$ cat config.mk
export PLATFORM = asap7
export DESIGN_NAME = vga_fb_arbiter
export DESIGN_NICKNAME = d
export VERILOG_FILES = /design/src/rtl/vga_fb_pkg.sv /design/src/rtl/vga_fb_scan_counter.sv /design/src/rtl/vga_fb_arbiter.sv
export SDC_FILE = /design/constraint.sdc
export NUM_CORES = 1
export LEC_CHECK = 0
export BUFFER_PORTS_ARGS = -buffer_cell BUFx2_ASAP7_75t_R
export CAP_MARGIN = 20
export CORE_ASPECT_RATIO = 1.4
export CORE_MARGIN = 1
export CORE_UTILIZATION = 52
export CORNER = BC
export CTS_BUF_LIST = BUFx8_ASAP7_75t_R
export CTS_CLUSTER_SIZE = 12
export DETAILED_ROUTE_END_ITERATION = 16
export PLACE_DENSITY_LB_ADDON = 0.2
export SYNTH_ARGS = -nofsm -noshare
export SYNTH_HDL_FRONTEND = slang
export SYNTH_SLANG_ARGS = --single-unit
export TNS_END_PERCENT = 100
$ cat constraint.sdc
# times in ps, capacitances in fF
create_clock -name clk -period 220 [get_ports clk]
set_input_delay 44 -clock clk [delete_from_list [all_inputs] [get_ports clk]]
set_output_delay 44 -clock clk [all_outputs]
set_load 1 [all_outputs]
$ cat src/rtl/vga_fb_pkg.sv
// Shared constants and FSM state type for the VGA frame-buffer arbiter.
package vga_fb_pkg;

    localparam int FB_W       = 160;
    localparam int FB_H       = 120;
    localparam int SCALE_LOG2 = 2;
    localparam int ADDR_W     = 15;
    localparam int FB_DEPTH   = FB_W * FB_H;
    localparam int COL_W      = $clog2(FB_W);
    localparam int LINE_W     = $clog2(FB_H << SCALE_LOG2);

    typedef enum logic [1:0] {
        IDLE,
        PREFETCH,
        WAIT_LINE,
        ACTIVE
    } state_t;

endpackage

$ cat src/rtl/vga_fb_scan_counter.sv
// Raster position counters for scan-out: sub-pixel phase, source column, line and row base address.
// Flags the RAM cycles scan-out owns and supplies the address to read in them.
module vga_fb_scan_counter
    import vga_fb_pkg::*;
(
    input  logic                  clk,
    input  logic                  reset,
    input  logic                  clear,
    input  logic                  advance,
    input  logic                  line_end,
    input  logic                  prefetch,
    input  logic                  active,
    output logic [SCALE_LOG2-1:0] sub_x,
    output logic                  scan_slot,
    output logic [ADDR_W-1:0]     scan_addr
);

    localparam logic [COL_W-1:0]      COL_LAST = COL_W'(FB_W - 1);
    localparam logic [SCALE_LOG2-1:0] SUB_LAST = '1;

    logic [COL_W-1:0]  col;
    logic [LINE_W-1:0] line;
    logic [ADDR_W-1:0] line_base;

    always_ff @(posedge clk) begin
        if (reset || clear) begin
            sub_x     <= '0;
            col       <= '0;
            line      <= '0;
            line_base <= '0;
        end else if (line_end) begin
            sub_x <= '0;
            col   <= '0;
            line  <= line + LINE_W'(1);
            // Move to the next source row once every 2**SCALE_LOG2 raster lines
            if (line[SCALE_LOG2-1:0] == SUB_LAST)
                line_base <= line_base + ADDR_W'(FB_W);
        end else if (advance) begin
            sub_x <= sub_x + SCALE_LOG2'(1);
            if (sub_x == SUB_LAST && col != COL_LAST)
                col <= col + COL_W'(1);
        end
    end

    // The last column has no successor to fetch, so its read slot is handed to the writer
    assign scan_slot = prefetch
                     | (active & advance & (sub_x == SCALE_LOG2'(1)) & (col != COL_LAST));

    assign scan_addr = prefetch ? line_base
                                : line_base + ADDR_W'(col) + ADDR_W'(1);

endmodule

$ cat src/rtl/vga_fb_arbiter.sv
// Shares the single-port frame-buffer RAM between 4x-upscaled VGA scan-out and a pixel writer.
// Optional feature: define FBARB_STALL_CNT_EN to add the stall_cnt writer-stall counter output.
module vga_fb_arbiter
    import vga_fb_pkg::*;
(
    input  logic              clk,
    input  logic              reset,
    input  logic              h_display,
    input  logic              v_display,
    input  logic              wr_req,
    input  logic [ADDR_W-1:0] wr_addr,
    input  logic [2:0]        wr_data,
    output logic              wr_ack,
    output logic              wr_err,
    output logic [ADDR_W-1:0] mem_addr,
    output logic              mem_we,
    output logic [2:0]        mem_wdata,
    input  logic [2:0]        mem_rdata,
    output logic              r_out,
    output logic              g_out,
    output logic              b_out
`ifdef FBARB_STALL_CNT_EN
    ,output logic [15:0]      stall_cnt
`endif
);

    state_t state;
    state_t state_next;

    logic [SCALE_LOG2-1:0] sub_x;
    logic                  scan_slot;
    logic [ADDR_W-1:0]     scan_addr;
    logic                  advance;
    logic                  line_end;
    logic                  prefetch_landing;
    logic [2:0]            pix_cur;
    logic [2:0]            pix_next;
    logic                  grant;
    logic                  in_range;
    logic                  show;

    // The first displayed cycle happens in WAIT_LINE, so it already counts as sub_x=0 of column 0
    assign advance  = h_display & ((state == WAIT_LINE) | (state == ACTIVE));
    assign line_end = (state == ACTIVE) & ~h_display;

    vga_fb_scan_counter u_scan (
        .clk       (clk),
        .reset     (reset),
        .clear     (state == IDLE),
        .advance   (advance),
        .line_end  (line_end),
        .prefetch  (state == PREFETCH),
        .active    (state == ACTIVE),
        .sub_x     (sub_x),
        .scan_slot (scan_slot),
        .scan_addr (scan_addr)
    );

    always_ff @(posedge clk) begin
        if (reset)
            state <= IDLE;
        else
            state <= state_next;
    end

    always_comb begin
        state_next = state;
        case (state)
            IDLE:      if (v_display) state_next = PREFETCH;
            PREFETCH:  state_next = WAIT_LINE;
            WAIT_LINE: begin
                // Leaving on v_display low keeps blanking lines from being counted as raster lines
                if (!v_display)
                    state_next = IDLE;
                else if (h_display)
                    state_next = ACTIVE;
            end
            ACTIVE:    if (!h_display) state_next = v_display ? PREFETCH : IDLE;
            default:   state_next = IDLE;
        endcase
    end

    always_ff @(posedge clk) begin
        if (reset) begin
            prefetch_landing <= 1'b0;
            pix_cur          <= '0;
            pix_next         <= '0;
        end else begin
            prefetch_landing <= (state == PREFETCH);
            if (prefetch_landing)
                pix_cur <= mem_rdata;
            else if (advance && sub_x == SCALE_LOG2'(3))
                pix_cur <= pix_next;
            if (advance && sub_x == SCALE_LOG2'(2))
                pix_next <= mem_rdata;
        end
    end

    assign grant    = wr_req & ~scan_slot & ~reset;
    assign in_range = wr_addr < ADDR_W'(FB_DEPTH);

    assign wr_ack    = grant;
    assign wr_err    = grant & ~in_range;
    assign mem_we    = grant & in_range;
    assign mem_addr  = reset ? '0 : (scan_slot ? scan_addr : wr_addr);
    assign mem_wdata = (reset || scan_slot) ? '0 : wr_data;

    assign show = ~reset & h_display & v_display & ((state == WAIT_LINE) | (state == ACTIVE));
    assign {r_out, g_out, b_out} = show ? pix_cur : 3'b000;

`ifdef FBARB_STALL_CNT_EN
    logic [15:0] stall_q;

    always_ff @(posedge clk) begin
        if (reset)
            stall_q <= '0;
        else if (state == IDLE && state_next == PREFETCH)
            stall_q <= '0;
        else if (wr_req && !wr_ack && stall_q != 16'hFFFF)
            stall_q <= stall_q + 16'd1;
    end

    assign stall_cnt = reset ? '0 : stall_q;
`endif

endmodule

# Word level (Yosys, flattened, before mapping)
# Index checks and enable logic that the tools add are counted.
classes:
  add_sub_neg: 6
  order_cmp: 1
  eq_ne: 11
  muxes: 13
  bitwise_logic: 18
  reduce_logical: 11
op_table:
  columns: ["operator", "n"]
  rows:
  - ["2-to-1 mux 15 bit", 3]
  - ["adder 15 x 1 -> 15 bit, second input constant", 1]
  - ["adder 15 x 8 -> 15 bit", 1]
  - ["adder 15 x 8 -> 15 bit, second input constant", 1]
  - ["< comparator 15 bit, second input constant", 1]
  - ["AND 1 bit", 12]
  - ["2-to-1 mux 3 bit", 4]
  - ["== test 2 bit, second input constant", 5]
  - ["adder 9 x 1 -> 9 bit, second input constant", 1]
  - ["adder 8 x 1 -> 8 bit, second input constant", 1]
  - ["2-to-1 mux 2 bit", 4]
  - ["!= test 8 bit, second input constant", 1]
  - ["one-hot mux 2 bit (4 select lines)", 1]
  - ["== test 2 x 1 -> 1 bit, second input constant", 2]
  - ["!= test 2 bit, second input constant", 2]
  - ["NOT 1 bit", 4]
  - ["AND reduction 2 bit", 2]
  - ["logical AND 1 bit", 3]
  - ["!= test 3 bit, second input constant", 1]
  - ["AND reduction 3 bit", 1]
  - ["adder 2 x 1 -> 2 bit, second input constant", 1]
  - ["logical NOT 2 bit", 1]
  - ["logical OR 1 bit", 2]
  - ["bitwise OR 1 bit", 2]
  - ["other kinds (3)", 3]
totals:
  regBits: 43
  in_bits: 26
  out_inout_bits: 24
  elab_cells: 68

# Longest topological paths before layout
# Gate-level depths: netlist of the first run.
logic_depth:
  ltp_word: 11
  ltp_mapped: 7
  ltp_nobuf: 5

# By module
# From an unflattened synthesis of the first run, not the netlist that was laid out.
hier_totals:
  hier_cells: 286
  area_unflattened_um2: 33.242
by_module_without_submodules:
  columns: ["mod", "n_inst", "cells_each", "area_per_inst_um2", "seq_area_each_um2"]
  rows:
  - ["vga_fb_scan_counter", 1, 162, 20.499, 6.415]
  - ["vga_fb_arbiter", 1, 124, 12.743, 2.624]

# Worst setup path after synthesis of the first run
# OpenSTA, ideal clock, no wires.
synth_path:
  path_kind: "register -> output"
  from: "register u_scan.col[2]"
  to: "output port mem_addr[12]"
  t_arrival_ps: 199.2
  t_required_ps: 176.0
  setup_slack_ps: -23.2
  stages_incl_launch_ff: 8
  path_buffers: 2
  path_cell_list: "DFFHQNx1 BUFx6f OR4x2 OR5x1 BUFx6f NAND2x2 AO221x1 AND4x2"
synth_via:
  elab_chain_len: 5
  elab_cells_between_ends: 8
  classes_between: "add/sub (2); eq/ne (1); mux (3); bitwise (2)"
synth_lines:
  columns: ["item", "line_no", "source"]
  rows:
  - ["from (decl)", "vga_fb_scan_counter.sv:21", "logic [COL_W-1:0] col;"]
  - ["from (signal assigned)", "vga_fb_scan_counter.sv:41", "col <= col + COL_W'(1);"]
  - ["adder 15 x 8 -> 15 bit or != test 8 bit (tied branches)", "vga_fb_scan_counter.sv:50, vga_fb_scan_counter.sv:47", null]
  - ["adder 15 x 1 -> 15 bit or AND 1 bit (tied branches)", "vga_fb_scan_counter.sv:50, vga_fb_scan_counter.sv:47", null]
  - ["2-to-1 mux 15 bit or bitwise OR 1 bit (tied branches)", "vga_fb_scan_counter.sv:49, vga_fb_scan_counter.sv:47", null]
  - ["2-to-1 mux 15 bit (*) (2 in a row)", "vga_fb_arbiter.sv:105", "assign mem_addr = reset ? '0 : (scan_slot ? scan_addr : wr_addr);"]
  - ["to (decl)", "vga_fb_arbiter.sv:15", "output logic [ADDR_W-1:0] mem_addr,"]
# Every way passes the cells marked *; elsewhere a longest branch is shown, timed or not.

# Worst setup path in the final report of the first run
layout_path:
  from: "register u_scan.col[1]"
  to: "output port mem_addr[14]"
# The elaborated chain is that of the path after synthesis.

==> flow_summary.html, run 1 <==
<table>
<tr><th>Metric</th><th>Value</th></tr>
<tr><th colspan="2">Detailed routing</th></tr>
<tr><td>Final Routed Wirelength</td><td>824 um</td></tr>
<tr><td>Number of design rule violations left after detail routing</td><td>0</td></tr>
<tr><td>M2 Wirelength</td><td>between 200 and 250 um</td></tr>
<tr><td>Top metal layer carrying routed signals</td><td>M5</td></tr>
<tr><td>Vias per Instance</td><td>6.609</td></tr>
<tr><td>Number of detailed-routing iterations run before antenna repair</td><td>4</td></tr>
<tr><td>Average detailed-routed wire length per instance</td><td>around 1.8 um</td></tr>
<tr><td>Amount of wire on M4 after detailed routing</td><td>approximately 62 um</td></tr>
<tr><td>ANT nets after route</td><td>0</td></tr>
<tr><td>DRT iter0 DRCs</td><td>28</td></tr>
<tr><td>DR vias</td><td>between 3000 and 4000</td></tr>
<tr><td>M3 routed WL</td><td>roughly 470 um</td></tr>
<tr><th colspan="2">Setup path</th></tr>
<tr><td>Standard cell with the maximum stage delay on the critical path</td><td>DFFHQNx1</td></tr>
<tr><td>Critical path type</td><td>reg2out</td></tr>
<tr><td>Worst endpoint required time</td><td>roughly 180 ps</td></tr>
<tr><td>Largest driver fanout on the critical path</td><td>6</td></tr>
<tr><td>Chain of cells forming the critical path</td><td>OR4x2 &gt; OR5x1 &gt; AO21x1 &gt; AND2x4 &gt; AO32x1 &gt; BUFx3</td></tr>
<tr><td>Kind of end point of the critical path</td><td>output pin</td></tr>
<tr><td>Worst reg2reg startpoint</td><td>u_scan.col[1]</td></tr>
<tr><td>Arrival time of the worst setup path</td><td>approximately 230 ps</td></tr>
<tr><td>Count of buffer and inverter cells on the critical path</td><td>1</td></tr>
<tr><td>Worst Setup Start Kind</td><td>register</td></tr>
<tr><td>Startpoint of the worst setup timing path</td><td>u_scan.col[1]</td></tr>
<tr><td>Critical path's top delay family</td><td>simple AND/OR/NAND/NOR gates</td></tr>
<tr><td>Crit-path max cell delay</td><td>around 44 ps</td></tr>
<tr><th colspan="2">CTS</th></tr>
<tr><td>Root buffer cell</td><td>BUFx8</td></tr>
<tr><td>CTS Hold Bufs</td><td>0</td></tr>
<tr><td>Number of sinks driven by the clock tree</td><td>31</td></tr>
<tr><td>Clock transition at the registers of the reported paths</td><td>approximately 11 ps</td></tr>
<tr><td>TritonCTS buffer count</td><td>5</td></tr>
<tr><td>Clock tree from TritonCTS</td><td>done</td></tr>
<tr><td>Buffer levels on the longest clock path</td><td>2</td></tr>
<tr><td>H-tree depth</td><td>2</td></tr>
<tr><td>Later-pin clock latency in the skew report</td><td>about 36 ps</td></tr>
<tr><th colspan="2">STA</th></tr>
<tr><td>Slew of the pin with the lowest slew margin</td><td>approximately 45 ps</td></tr>
<tr><td>Final Hold Viols</td><td>0</td></tr>
<tr><td>Max Fclk</td><td>3.609 GHz</td></tr>
<tr><td>WHS</td><td>roughly 28 ps</td></tr>
<tr><td>Unrepaired setup endpoints after global routing</td><td>true</td></tr>
<tr><td>Period utilisation layout</td><td>126.0%</td></tr>
<tr><td>Final critical delay including setup and external delays</td><td>277.1 ps</td></tr>
<tr><td>Accumulated negative setup slack</td><td>-1017 ps</td></tr>
<tr><td>Max Transition Viols Final</td><td>0</td></tr>
<tr><td>Largest clock skew in the final design</td><td>between 1.5 and 2 ps</td></tr>
<tr><td>Setup Viol. Count Final</td><td>21</td></tr>
<tr><td>Fin worst setup slack</td><td>-57.10 ps</td></tr>
<tr><td>Tightest slew margin relative to the limit</td><td>roughly 86%</td></tr>
<tr><th colspan="2">Floorplan</th></tr>
<tr><td>Number of top-level pins</td><td>50</td></tr>
<tr><td>Row count</td><td>35</td></tr>
<tr><td>Vertical die dimension</td><td>around 12 um</td></tr>
<tr><td>Placeable core area</td><td>63.79 um2</td></tr>
<tr><td>Initial cell density of the core</td><td>between 50% and 60%</td></tr>
<tr><td>Horizontal extent of the die</td><td>~8.8 um</td></tr>
<tr><td>Total Die Area</td><td>just over 100 um2</td></tr>
<tr><th colspan="2">Place</th></tr>
<tr><td>GP Congestion</td><td>slightly below 0.6</td></tr>
<tr><td>Post-detail-place hpwl</td><td>between 600 and 700 um</td></tr>
<tr><td>Number of port buffers</td><td>about 50</td></tr>
<tr><th colspan="2">Worst hold path</th></tr>
<tr><td>Worst Min Path Start</td><td>v_display</td></tr>
<tr><td>Tightest Hold Check Type</td><td>in2reg</td></tr>
<tr><th colspan="2">GRT</th></tr>
<tr><td>Via count of the first global-routing pass</td><td>around 3000</td></tr>
<tr><td>Aggregate global-route resource usage</td><td>roughly a tenth</td></tr>
<tr><td>Maximum number of pins on one net before global-route repair</td><td>13</td></tr>
<tr><td>Congestion Overflow GR</td><td>0</td></tr>
<tr><td>First-pass GRT wire length</td><td>about 1.3 mm</td></tr>
<tr><th colspan="2">Layout</th></tr>
<tr><td>Total inserted antenna cells</td><td>0</td></tr>
<tr><td>Synth-to-layout area growth</td><td>38.36%</td></tr>
<tr><td>Final layout net count</td><td>422</td></tr>
<tr><td>Fraction of layout instances using a drive strength above 1</td><td>between 50% and 60%</td></tr>
<tr><th colspan="2">Outcome</th></tr>
<tr><td>Failing checks</td><td>negative setup slack</td></tr>
<tr><td>Result of the run</td><td>complete, but fails checks</td></tr>
<tr><th colspan="2">Logic synthesis</th></tr>
<tr><td>Summed instance area of the synthesized netlist</td><td>~34 um2</td></tr>
<tr><td>Nets in the synthesized netlist</td><td>roughly 310</td></tr>
<tr><td>Average cell area after synthesis</td><td>around 0.12 um2</td></tr>
<tr><td>Ys flop type</td><td>DFFHQNx1</td></tr>
<tr><td>Count of state elements after synthesis</td><td>31</td></tr>
<tr><td>Asr flop ratio synth</td><td>0%</td></tr>
<tr><td>Warnings from Yosys</td><td>1</td></tr>
<tr><td>Seq/Total Area, Yosys</td><td>a little over a quarter</td></tr>
<tr><td>Synthesized instance count</td><td>~290</td></tr>
<tr><td>Number of distinct library cells after synthesis</td><td>39</td></tr>
<tr><th colspan="2">Power</th></tr>
<tr><td>Leakage component of the power</td><td>~36 nW</td></tr>
<tr><td>VDD IR-drop max</td><td>a little over 5 mV</td></tr>
<tr><td>Cell area power density</td><td>11560 nW/um2</td></tr>
<tr><th colspan="2">Flow run</th></tr>
<tr><td>Max Cap Viol</td><td>0</td></tr>
</table>
placed cells by master, fill, tap and decap left out, drive strengths merged, types with 3 or more instances in the layout:
master,synthesis,layout
BUF,20,127
INV,32,33
DFFHQN,31,31
AND2,23,23
AND3,22,22
OA21,20,20
NAND2,20,20
AO21,17,17
OR3,15,15
XNOR2,12,12
OA211,9,9
AO32,9,9
OR4,9,9
NOR2,8,8
OR2,6,6
OAI21,5,5
OR5,5,5
AND4,5,5
AND5,3,4
AO22,3,3
flip-flops by register name, indices dropped and copies added (netlist names):
name / cells
pix_cur: 3
u_scan.sub_x: 2
u_scan.col: 8
u_scan.line_base: 10
state: 2
u_scan.line: 2
prefetch_landing: 1
pix_next: 3
synth_stat cells (8+ instances only):
cell | number | area (um2)
DFFHQNx1 | 31 | 9.040
OA211x2 | 9 | 1.050
AO32x1 | 9 | 1.050
BUFx2 | 11 | 0.8019
INVx1 | 31 | 1.356
NOR2x1 | 8 | 0.6998
AND2x2 | 22 | 1.925
XNOR2x2 | 12 | 1.925
OA21x2 | 20 | 2.041
OR4x1 | 8 | 0.8165
AO21x1 | 17 | 1.487
OR3x1 | 14 | 1.225
NAND2x1 | 19 | 1.662
AND3x1 | 22 | 1.925
per-stage QoR:
stage	worst slack, ps	utilization [%]	power, mW	instance area (um2)	instances
global route	-62.66	73.46	0.5529	46.86	466
finish	-57.10	73.46	0.5418	46.86	466
global placement	-23.81	67.41	0.3050	43.00	445
CTS	-55.38	72.57	0.5389	46.29	462
detailed placement	-25.26	67.41	0.3056	43.00	445
floorplan	-20.57	-	0.2705	34.12	287
path summary, 6_finish.rpt:
kind                                              to  slack [ps]  cells past startpoint
worst max register to register         u_scan.col[5]           9                      7
worst max-delay path                    mem_addr[14]         -57                      6
worst min register to register  u_scan.line_base[14]          52                      2
worst min-delay path                        state[1]          28                      2
power by group:
group,total (mW),internal (mW),switching (mW)
clock network,0.229,0.146,0.0830
registers,0.218,0.216,0.00214
logic,0.0947,0.0559,0.0388
what timing repair did:
| action | 4_1_cts | 5_1_grt |
|---|---|---|
| resized for setup | 44 | 6 |
| pin swaps | 18 | 10 |
| setup buffers | 8 | 6 |
| setup endpoints to repair | 24 | 24 |
| gates cloned | 1 | 0 |
| endpoints found under the hold margin | 0 | 0 |
logic make-up (layout without fill, tap and decap cells):
family	count (synthesis)	count (layout)	share of synthesized area [%]
DFF	31	31	26.69
adders and majority gates	1	1	0.6027
and+or+nand+nor	118	119	33.36
buffers and inverters	52	160	9.729
AOI/OAI and AO/OA	72	72	23.46
xor gates and xnor gates	13	13	6.156
per-layer routing:
layer | vias up | global-route usage, %
M3 | 168 | 23.69
M5 | 0 | 4.237
M7 | - | 0
M4 | 44 | 2.719
M2 | 1637 | 16.59
M1 | 1231 | -
M6 | 0 | 0
area by class of cell:
| cell class | instances | area (um2) |
|---|---|---|
| Multi-Input combinational cell | 205 | 22.23 |
| Tap cell | 70 | 2.041 |
| Fill cell | 343 | 16.93 |
| Clock inverter | 1 | 0.08748 |
| Sequential cell | 31 | 9.098 |
| Inverter | 32 | 1.458 |
| Clock buffer | 7 | 1.225 |
| Timing Repair Buffer | 120 | 10.72 |
(Power assumes the default switching activity.)
==> run 2, diff against run 1 <==
CORE_ASPECT_RATIO = 1.75   (was 1.4)
CORE_UTILIZATION = 58   (was 52)
clock period = 280 ps   (was 220 ps; I/O delays follow)
==> run 2 against run 1 <==
  * Largest cell class unchanged
  * The flow still finishes with violations (negative setup slack)
  * Highest routed layer unchanged
  * Power is 30% lower
  * Flip-flop and latch count stayed put
  * Largest power group is now registers
  * Via count is 8.4% lower
==> flow_summary.html, run 2 (synthesized netlist as in run 1, its figures left out) <==
<table>
<tr><th>Metric</th><th>Value</th></tr>
<tr><th colspan="2">Place</th></tr>
<tr><td>GP Congestion</td><td>0.5397 (was 0.5840)</td></tr>
<tr><td>Total instance count after detailed placement</td><td>404 (was 445)</td></tr>
<tr><td>Post-detail-place hpwl</td><td>591.4 um (was 632.8 um)</td></tr>
<tr><td>Number of port buffers</td><td>49 (unchanged)</td></tr>
<tr><th colspan="2">Power</th></tr>
<tr><td>Combinational group share of total power</td><td>16.3% (was 17.5%)</td></tr>
<tr><td>Cell area power density</td><td>8910 nW/um2 (was 11560 nW/um2)</td></tr>
<tr><td>Share of total power consumed by net switching</td><td>23.70% (was 22.87%)</td></tr>
<tr><td>Psw</td><td>89.31 uW (was 123.9 uW)</td></tr>
<tr><td>Clock group share of total power</td><td>38.2% (was 42.2%)</td></tr>
<tr><td>Seq pwr share</td><td>45.5% (was 40.3%)</td></tr>
<tr><td>Cell Int Power</td><td>287.5 uW (was 417.8 uW)</td></tr>
<tr><td>VDD IR-drop max</td><td>6.338 mV (was 5.098 mV)</td></tr>
<tr><td>Final Total Pwr</td><td>376.9 uW (was 541.8 uW)</td></tr>
<tr><td>Leakage component of the power</td><td>29.91 nW (was 36.23 nW)</td></tr>
<tr><th colspan="2">STA</th></tr>
<tr><td>Unrepaired setup endpoints after global routing</td><td>true (unchanged)</td></tr>
<tr><td>Setup Viol. Count Final</td><td>8 (was 21)</td></tr>
<tr><td>Max Transition Viols Final</td><td>0 (unchanged)</td></tr>
<tr><td>Fin worst setup slack</td><td>-5.152 ps (was -57.10 ps)</td></tr>
<tr><td>Largest clock skew in the final design</td><td>1.659 ps (was 1.575 ps)</td></tr>
<tr><td>Final critical delay including setup and external delays</td><td>285.2 ps</td></tr>
<tr><td>Max Fclk</td><td>between 3 and 4 GHz</td></tr>
<tr><td>Accumulated negative setup slack</td><td>-25.53 ps (was -1017 ps)</td></tr>
<tr><td>Slew of the pin with the lowest slew margin</td><td>71.25 ps (was 44.89 ps)</td></tr>
<tr><td>WHS</td><td>33.83 ps (was 28.35 ps)</td></tr>
<tr><td>Tightest slew margin relative to the limit</td><td>77.73% (was 85.97%)</td></tr>
<tr><td>Period utilisation layout</td><td>101.8%</td></tr>
<tr><td>Final Hold Viols</td><td>0 (unchanged)</td></tr>
<tr><th colspan="2">CTS</th></tr>
<tr><td>Clock transition at the registers of the reported paths</td><td>11 ps (about the same)</td></tr>
<tr><td>Root buffer cell</td><td>BUFx8 (unchanged)</td></tr>
<tr><td>H-tree depth</td><td>2 (unchanged)</td></tr>
<tr><td>Number of sinks driven by the clock tree</td><td>31 (unchanged)</td></tr>
<tr><td>Buffer levels on the longest clock path</td><td>2 (unchanged)</td></tr>
<tr><td>Clock tree from TritonCTS</td><td>done (unchanged)</td></tr>
<tr><td>TritonCTS buffer count</td><td>5 (unchanged)</td></tr>
<tr><td>Later-pin clock latency in the skew report</td><td>36 ps (about the same)</td></tr>
<tr><th colspan="2">Floorplan</th></tr>
<tr><td>Vertical die dimension</td><td>12.11 um (was 11.55 um)</td></tr>
<tr><td>Total Die Area</td><td>94.15 um2 (was 101.9 um2)</td></tr>
<tr><td>Placeable core area</td><td>57.18 um2 (was 63.79 um2)</td></tr>
<tr><td>Row count</td><td>37 (was 35)</td></tr>
<tr><td>Number of top-level pins</td><td>50 (unchanged)</td></tr>
<tr><td>Horizontal extent of the die</td><td>7.776 um (was 8.820 um)</td></tr>
<tr><td>Initial cell density of the core</td><td>59.23% (was 53.10%)</td></tr>
<tr><th colspan="2">Layout</th></tr>
<tr><td>Registers with the highest flip-flop counts</td><td>u_scan.line_base: 10 flops, u_scan.col: 8 flops (unchanged)</td></tr>
<tr><td>Fraction of layout instances using a drive strength above 1</td><td>49.58% (was 55.56%)</td></tr>
<tr><td>Flip-flop count of the largest register after layout</td><td>10 (unchanged)</td></tr>
<tr><td>Register with the most flip-flops</td><td>u_scan.line_base (unchanged)</td></tr>
<tr><td>Final layout net count</td><td>383 (was 422)</td></tr>
<tr><td>Synth-to-layout area growth</td><td>24.88% (was 38.36%)</td></tr>
<tr><td>Total inserted antenna cells</td><td>0 (unchanged)</td></tr>
<tr><td>Highest-count cells in the layout ignoring fill and taps</td><td>44 x BUFx3, 36 x BUFx2, 31 x INVx1 (was 85 x BUFx3, 29 x INVx1, 27 x DFFHQNx1)</td></tr>
<tr><td>Final standard cell count with taps included and fillers excluded</td><td>431 (was 466)</td></tr>
<tr><td>Most common cell after layout, fill and taps aside</td><td>BUFx3 (unchanged)</td></tr>
<tr><th colspan="2">Detailed routing</th></tr>
<tr><td>Vias per Instance</td><td>6.548 (was 6.609)</td></tr>
<tr><td>Average detailed-routed wire length per instance</td><td>1.742 um (was 1.768 um)</td></tr>
<tr><td>DRT iter0 DRCs</td><td>40 (was 28)</td></tr>
<tr><td>ANT nets after route</td><td>0 (unchanged)</td></tr>
<tr><td>Number of detailed-routing iterations run before antenna repair</td><td>4 (unchanged)</td></tr>
<tr><td>Final Routed Wirelength</td><td>751 um (was 824 um)</td></tr>
<tr><td>Number of design rule violations left after detail routing</td><td>0 (unchanged)</td></tr>
<tr><td>DR vias</td><td>2822 (was 3080)</td></tr>
<tr><th colspan="2">GRT</th></tr>
<tr><td>Congestion Overflow GR</td><td>0 (unchanged)</td></tr>
<tr><td>M4 capacity usage during global routing</td><td>3.115% (was 2.719%)</td></tr>
<tr><td>Via count of the first global-routing pass</td><td>2792 (was 3007)</td></tr>
<tr><td>First-pass GRT wire length</td><td>1.159 mm (was 1.303 mm)</td></tr>
<tr><td>Aggregate global-route resource usage</td><td>9.680% (was 9.858%)</td></tr>
<tr><td>Maximum number of pins on one net before global-route repair</td><td>13 (unchanged)</td></tr>
<tr><td>M3 capacity usage during global routing</td><td>25.06% (was 23.69%)</td></tr>
<tr><td>GRT busiest layer</td><td>M3 (unchanged)</td></tr>
<tr><td>GR Util M2</td><td>14.14% (was 16.59%)</td></tr>
<tr><th colspan="2">Setup path</th></tr>
<tr><td>Worst endpoint required time</td><td>224 ps (was 176 ps)</td></tr>
<tr><td>Worst Setup Start Kind</td><td>register (unchanged)</td></tr>
<tr><td>Critical path type</td><td>reg2out (unchanged)</td></tr>
<tr><td>Arrival time of the worst setup path</td><td>229 ps (was 233 ps)</td></tr>
<tr><td>Kind of end point of the critical path</td><td>output pin (unchanged)</td></tr>
<tr><td>Largest driver fanout on the critical path</td><td>4 (was 6)</td></tr>
<tr><th colspan="2">Flow run</th></tr>
<tr><td>Max Cap Viol</td><td>0 (unchanged)</td></tr>
<tr><th colspan="2">Outcome</th></tr>
<tr><td>Result of the run</td><td>complete, but fails checks (unchanged)</td></tr>
<tr><td>Failing checks</td><td>negative setup slack (unchanged)</td></tr>
<tr><th colspan="2">Worst hold path</th></tr>
<tr><td>Tightest Hold Check Type</td><td>in2reg (unchanged)</td></tr>
</table>
==> run 2: cell types whose count changed in the layout (fill, tap and decap cells not counted), moves of 2 or more <==
cell / change
BUFx3: -41
BUFx8: -2
INVx1: +2
BUFx6f: -8
AND2x4: -4
AND2x2: +4
BUFx2: +11
==> run 2: path summary, 6_finish.rpt <==
check,slack (ps),startpoint,cells after the start,to
worst min-delay path,34,reset,2,u_scan.line[0]
worst min register to register,53,u_scan.line_base[14],2,u_scan.line_base[14]
worst max-delay path,-5,u_scan.col[3],6,mem_addr[9]
worst max register to register,60,state[1],6,u_scan.line_base[13]
==> run 2: layout make-up <==
type	instances	area (um2)
fill	310	14.89
tap	74	2.158
timing repair buffer	82	6.765
clock inverter	3	0.1458
inverter	32	1.458
clock buffer	5	0.8748
sequential	31	9.083
multi-input combinational	204	21.81
==> run 2: worst max-delay path, cell delays in order, from the launching register on <==
cell	delay [ps]
DFFHQNx1	40
OR5x2	49
NOR3x1	19
AO22x2	24
XNOR2x2	25
AO32x1	22
BUFx3	13
==> run 2: power groups by stage <==
stage	Clock [mW]	Sequential [mW]	Combinational (mW)
detailed placement	0	0.176	0.0564
global route	0.150	0.172	0.0638
finish	0.144	0.172	0.0614
global placement	0	0.176	0.0562
floorplan	0	0.176	0.0367
CTS	0.145	0.172	0.0599
==> run 2: per-layer routing <==
metal / wire length, um / up-vias
M7: 0 / -
M6: 0 / 0
M5: 27 / 0
M4: 55 / 28
M3: 454 / 136
M2: 215 / 1509
M1: - / 1149
==> run 2: metrics by stage <==
step                      setup WS (ps)  util, %  cell area (um2)
after floorplan                   24.78        -            33.87
after global placement            18.47    68.10            38.94
after detailed placement          18.38    68.10            38.94
after CTS                        -4.998    72.06            41.20
after global routing             -9.736    73.97            42.30
final                            -5.152    73.97            42.30
==> run 2: repair_timing <==
action                     4_1_cts  5_1_grt
setup buffers                   11        8
pin swaps                        8        8
hold buffers                     0        0
resized for setup               15       10
setup endpoints to repair       13       16
==> run 3, diff against run 2 <==
CORE_UTILIZATION = 55   (was 58)
HOLD_SLACK_MARGIN = 3.0   (was default)
SKIP_CTS_REPAIR_TIMING = 1   (was default)
==> run 3 against run 2 <==
  * The run still ends with negative setup slack unresolved
  * Combinational power shrank 3%
  * Worst setup slack lost 8.3 ps
  * Clock-buffer cell count increased by 1
  * Die area rose by 4.3%
  * Critical endpoint is now mem_addr[8]
==> flow_summary.html, run 3 (synthesized netlist as in run 1, its figures left out) <==
<table>
<tr><th>Metric</th><th>Value</th></tr>
<tr><th colspan="2">Layout</th></tr>
<tr><td>Highest-count cells in the layout ignoring fill and taps</td><td>37 x BUFx2, 37 x BUFx3, 30 x INVx1 (was 44 x BUFx3, 36 x BUFx2, 31 x INVx1)</td></tr>
<tr><td>Fraction of layout instances using a drive strength above 1</td><td>49.00% (was 49.58%)</td></tr>
<tr><td>Flip-flop count of the largest register after layout</td><td>10 (unchanged)</td></tr>
<tr><td>Registers with the highest flip-flop counts</td><td>u_scan.line_base: 10 flops, u_scan.col: 8 flops (unchanged)</td></tr>
<tr><td>Register with the most flip-flops</td><td>u_scan.line_base (unchanged)</td></tr>
<tr><td>Total inserted antenna cells</td><td>0 (unchanged)</td></tr>
<tr><td>Synth-to-layout area growth</td><td>23.68% (was 24.88%)</td></tr>
<tr><td>Final standard cell count with taps included and fillers excluded</td><td>427 (was 431)</td></tr>
<tr><td>Count of fill cells added during filler insertion</td><td>345 (was 310)</td></tr>
<tr><td>Final layout net count</td><td>377 (was 383)</td></tr>
<tr><th colspan="2">CTS</th></tr>
<tr><td>Later-pin clock latency in the skew report</td><td>36 ps (about the same)</td></tr>
<tr><td>TritonCTS buffer count</td><td>5 (unchanged)</td></tr>
<tr><td>Clock transition at the registers of the reported paths</td><td>12 ps (was 11 ps)</td></tr>
<tr><td>H-tree depth</td><td>2 (unchanged)</td></tr>
<tr><td>Root buffer cell</td><td>BUFx8 (unchanged)</td></tr>
<tr><td>Number of sinks driven by the clock tree</td><td>31 (unchanged)</td></tr>
<tr><td>Buffer levels on the longest clock path</td><td>2 (unchanged)</td></tr>
<tr><td>Clock tree from TritonCTS</td><td>done (unchanged)</td></tr>
<tr><th colspan="2">Power</th></tr>
<tr><td>Leakage component of the power</td><td>29.19 nW (was 29.91 nW)</td></tr>
<tr><td>VDD IR-drop max</td><td>10.35 mV (was 6.338 mV)</td></tr>
<tr><td>Final Total Pwr</td><td>394.2 uW (was 376.9 uW)</td></tr>
<tr><td>Cell area power density</td><td>9411 nW/um2 (was 8910 nW/um2)</td></tr>
<tr><th colspan="2">Floorplan</th></tr>
<tr><td>Total Die Area</td><td>98.21 um2 (was 94.15 um2)</td></tr>
<tr><td>Row count</td><td>38 (was 37)</td></tr>
<tr><td>Vertical die dimension</td><td>12.38 um (was 12.11 um)</td></tr>
<tr><td>Horizontal extent of the die</td><td>7.932 um (was 7.776 um)</td></tr>
<tr><td>Placeable core area</td><td>60.39 um2 (was 57.18 um2)</td></tr>
<tr><td>Initial cell density of the core</td><td>56.08% (was 59.23%)</td></tr>
<tr><td>Number of top-level pins</td><td>50 (unchanged)</td></tr>
<tr><th colspan="2">Outcome</th></tr>
<tr><td>Failing checks</td><td>negative setup slack (unchanged)</td></tr>
<tr><td>Result of the run</td><td>complete, but fails checks (unchanged)</td></tr>
<tr><th colspan="2">STA</th></tr>
<tr><td>Largest clock skew in the final design</td><td>1.809 ps (was 1.659 ps)</td></tr>
<tr><td>Fin worst setup slack</td><td>-13.46 ps (was -5.152 ps)</td></tr>
<tr><td>Max Transition Viols Final</td><td>0 (unchanged)</td></tr>
<tr><td>Final critical delay including setup and external delays</td><td>293.5 ps (was 285.2 ps)</td></tr>
<tr><td>Final Hold Viols</td><td>0 (unchanged)</td></tr>
<tr><td>Period utilisation layout</td><td>104.8% (was 101.8%)</td></tr>
<tr><td>Unrepaired setup endpoints after global routing</td><td>true (unchanged)</td></tr>
<tr><td>Slew of the pin with the lowest slew margin</td><td>71.66 ps (was 71.25 ps)</td></tr>
<tr><td>Max Fclk</td><td>3.408 GHz (was 3.507 GHz)</td></tr>
<tr><td>Tightest slew margin relative to the limit</td><td>77.61% (was 77.73%)</td></tr>
<tr><td>Setup Viol. Count Final</td><td>12 (was 8)</td></tr>
<tr><th colspan="2">Setup path</th></tr>
<tr><td>Critical path type</td><td>reg2out (unchanged)</td></tr>
<tr><td>Worst Setup Start Kind</td><td>register (unchanged)</td></tr>
<tr><td>Arrival time of the worst setup path</td><td>237 ps (was 229 ps)</td></tr>
<tr><td>Worst endpoint required time</td><td>224 ps (about the same)</td></tr>
<tr><td>Largest driver fanout on the critical path</td><td>6 (was 4)</td></tr>
<tr><td>Kind of end point of the critical path</td><td>output pin (unchanged)</td></tr>
<tr><th colspan="2">GRT</th></tr>
<tr><td>Congestion Overflow GR</td><td>0 (unchanged)</td></tr>
<tr><td>First-pass GRT wire length</td><td>1.187 mm (was 1.159 mm)</td></tr>
<tr><td>Via count of the first global-routing pass</td><td>2749 (was 2792)</td></tr>
<tr><td>Maximum number of pins on one net before global-route repair</td><td>13 (unchanged)</td></tr>
<tr><td>Aggregate global-route resource usage</td><td>9.523% (was 9.680%)</td></tr>
<tr><th colspan="2">Place</th></tr>
<tr><td>Number of port buffers</td><td>49 (unchanged)</td></tr>
<tr><td>Post-detail-place hpwl</td><td>603.8 um (was 591.4 um)</td></tr>
<tr><td>GP Congestion</td><td>0.5412 (was 0.5397)</td></tr>
<tr><td>Total instance count after detailed placement</td><td>408 (was 404)</td></tr>
<tr><td>Minimum setup slack after placement</td><td>12.69 ps (was 18.38 ps)</td></tr>
<tr><th colspan="2">Detailed routing</th></tr>
<tr><td>DRT iter0 DRCs</td><td>39 (was 40)</td></tr>
<tr><td>ANT nets after route</td><td>0 (unchanged)</td></tr>
<tr><td>Vias per Instance</td><td>6.424 (was 6.548)</td></tr>
<tr><td>Number of detailed-routing iterations run before antenna repair</td><td>3 (was 4)</td></tr>
<tr><td>Average detailed-routed wire length per instance</td><td>1.754 um (was 1.742 um)</td></tr>
<tr><td>DR vias</td><td>2743 (was 2822)</td></tr>
<tr><td>Number of design rule violations left after detail routing</td><td>0 (unchanged)</td></tr>
<tr><td>Final Routed Wirelength</td><td>749 um (was 751 um)</td></tr>
<tr><th colspan="2">Worst hold path</th></tr>
<tr><td>Tightest Hold Check Type</td><td>in2reg (unchanged)</td></tr>
<tr><th colspan="2">Flow run</th></tr>
<tr><td>Max Cap Viol</td><td>0 (unchanged)</td></tr>
</table>
[run 3: critical path, cell delays in order, from the launching register on]
cell	delay (ps)
DFFHQNx1	44
OR4x2	34
OR5x2	46
AO21x1	24
AND2x4	17
AO32x1	23
BUFx3	13
[run 3: power by group]
part	total (mW)	internal [mW]	switching, mW
registers	0.171	0.170	0.00157
logic	0.0595	0.0329	0.0266
clock network	0.163	0.0995	0.0639
total	0.394	0.302	0.0921
[run 3: per-stage QoR]
stage	instance area (um2)	util (%)	setup TNS (ps)	hold slack (ps)
floorplan	33.87	-	0	48.04
finish	41.89	69.36	-118.2	34.67
global placement	39.18	64.87	0	50.11
CTS	40.36	66.83	-193.5	34.86
global route	41.89	69.36	-187.9	34.59
detailed placement	39.18	64.87	0	50.66
[run 3: layout make-up]
type / count / area, um2 / area share [%]
Clock buffer: 6 / 1.050 / 2.506
Tap cell: 76 / 2.216 / 5.291
Clock inverter: 2 / 0.1312 / 0.3133
Timing Repair Buffer: 76 / 6.226 / 14.86
Inverter: 32 / 1.429 / 3.411
Multi-Input combinational cell: 204 / 21.77 / 51.97
Sequential cell: 31 / 9.069 / 21.65
[run 3: path summary, 6_finish.rpt]
kind                              from                   end  slack (ps)  depth (start not counted)
setup / recovery         u_scan.col[2]           mem_addr[8]         -13                          6
hold / removal                   reset        u_scan.line[1]          35                          2
setup reg to reg              state[1]  u_scan.line_base[13]          62                          6
hold reg to reg   u_scan.line_base[14]  u_scan.line_base[14]          51                          2
[run 3: metal layers]
| layer | wire [um] | global-route usage, % | vias up |
|---|---|---|---|
| M7 | 0 | 0 | - |
| M6 | 0 | 0 | 0 |
| M5 | 25 | 3.007 | 0 |
| M4 | 52 | 2.419 | 26 |
| M3 | 449 | 24.36 | 125 |
| M2 | 222 | 15.28 | 1455 |
| M1 | - | - | 1137 |
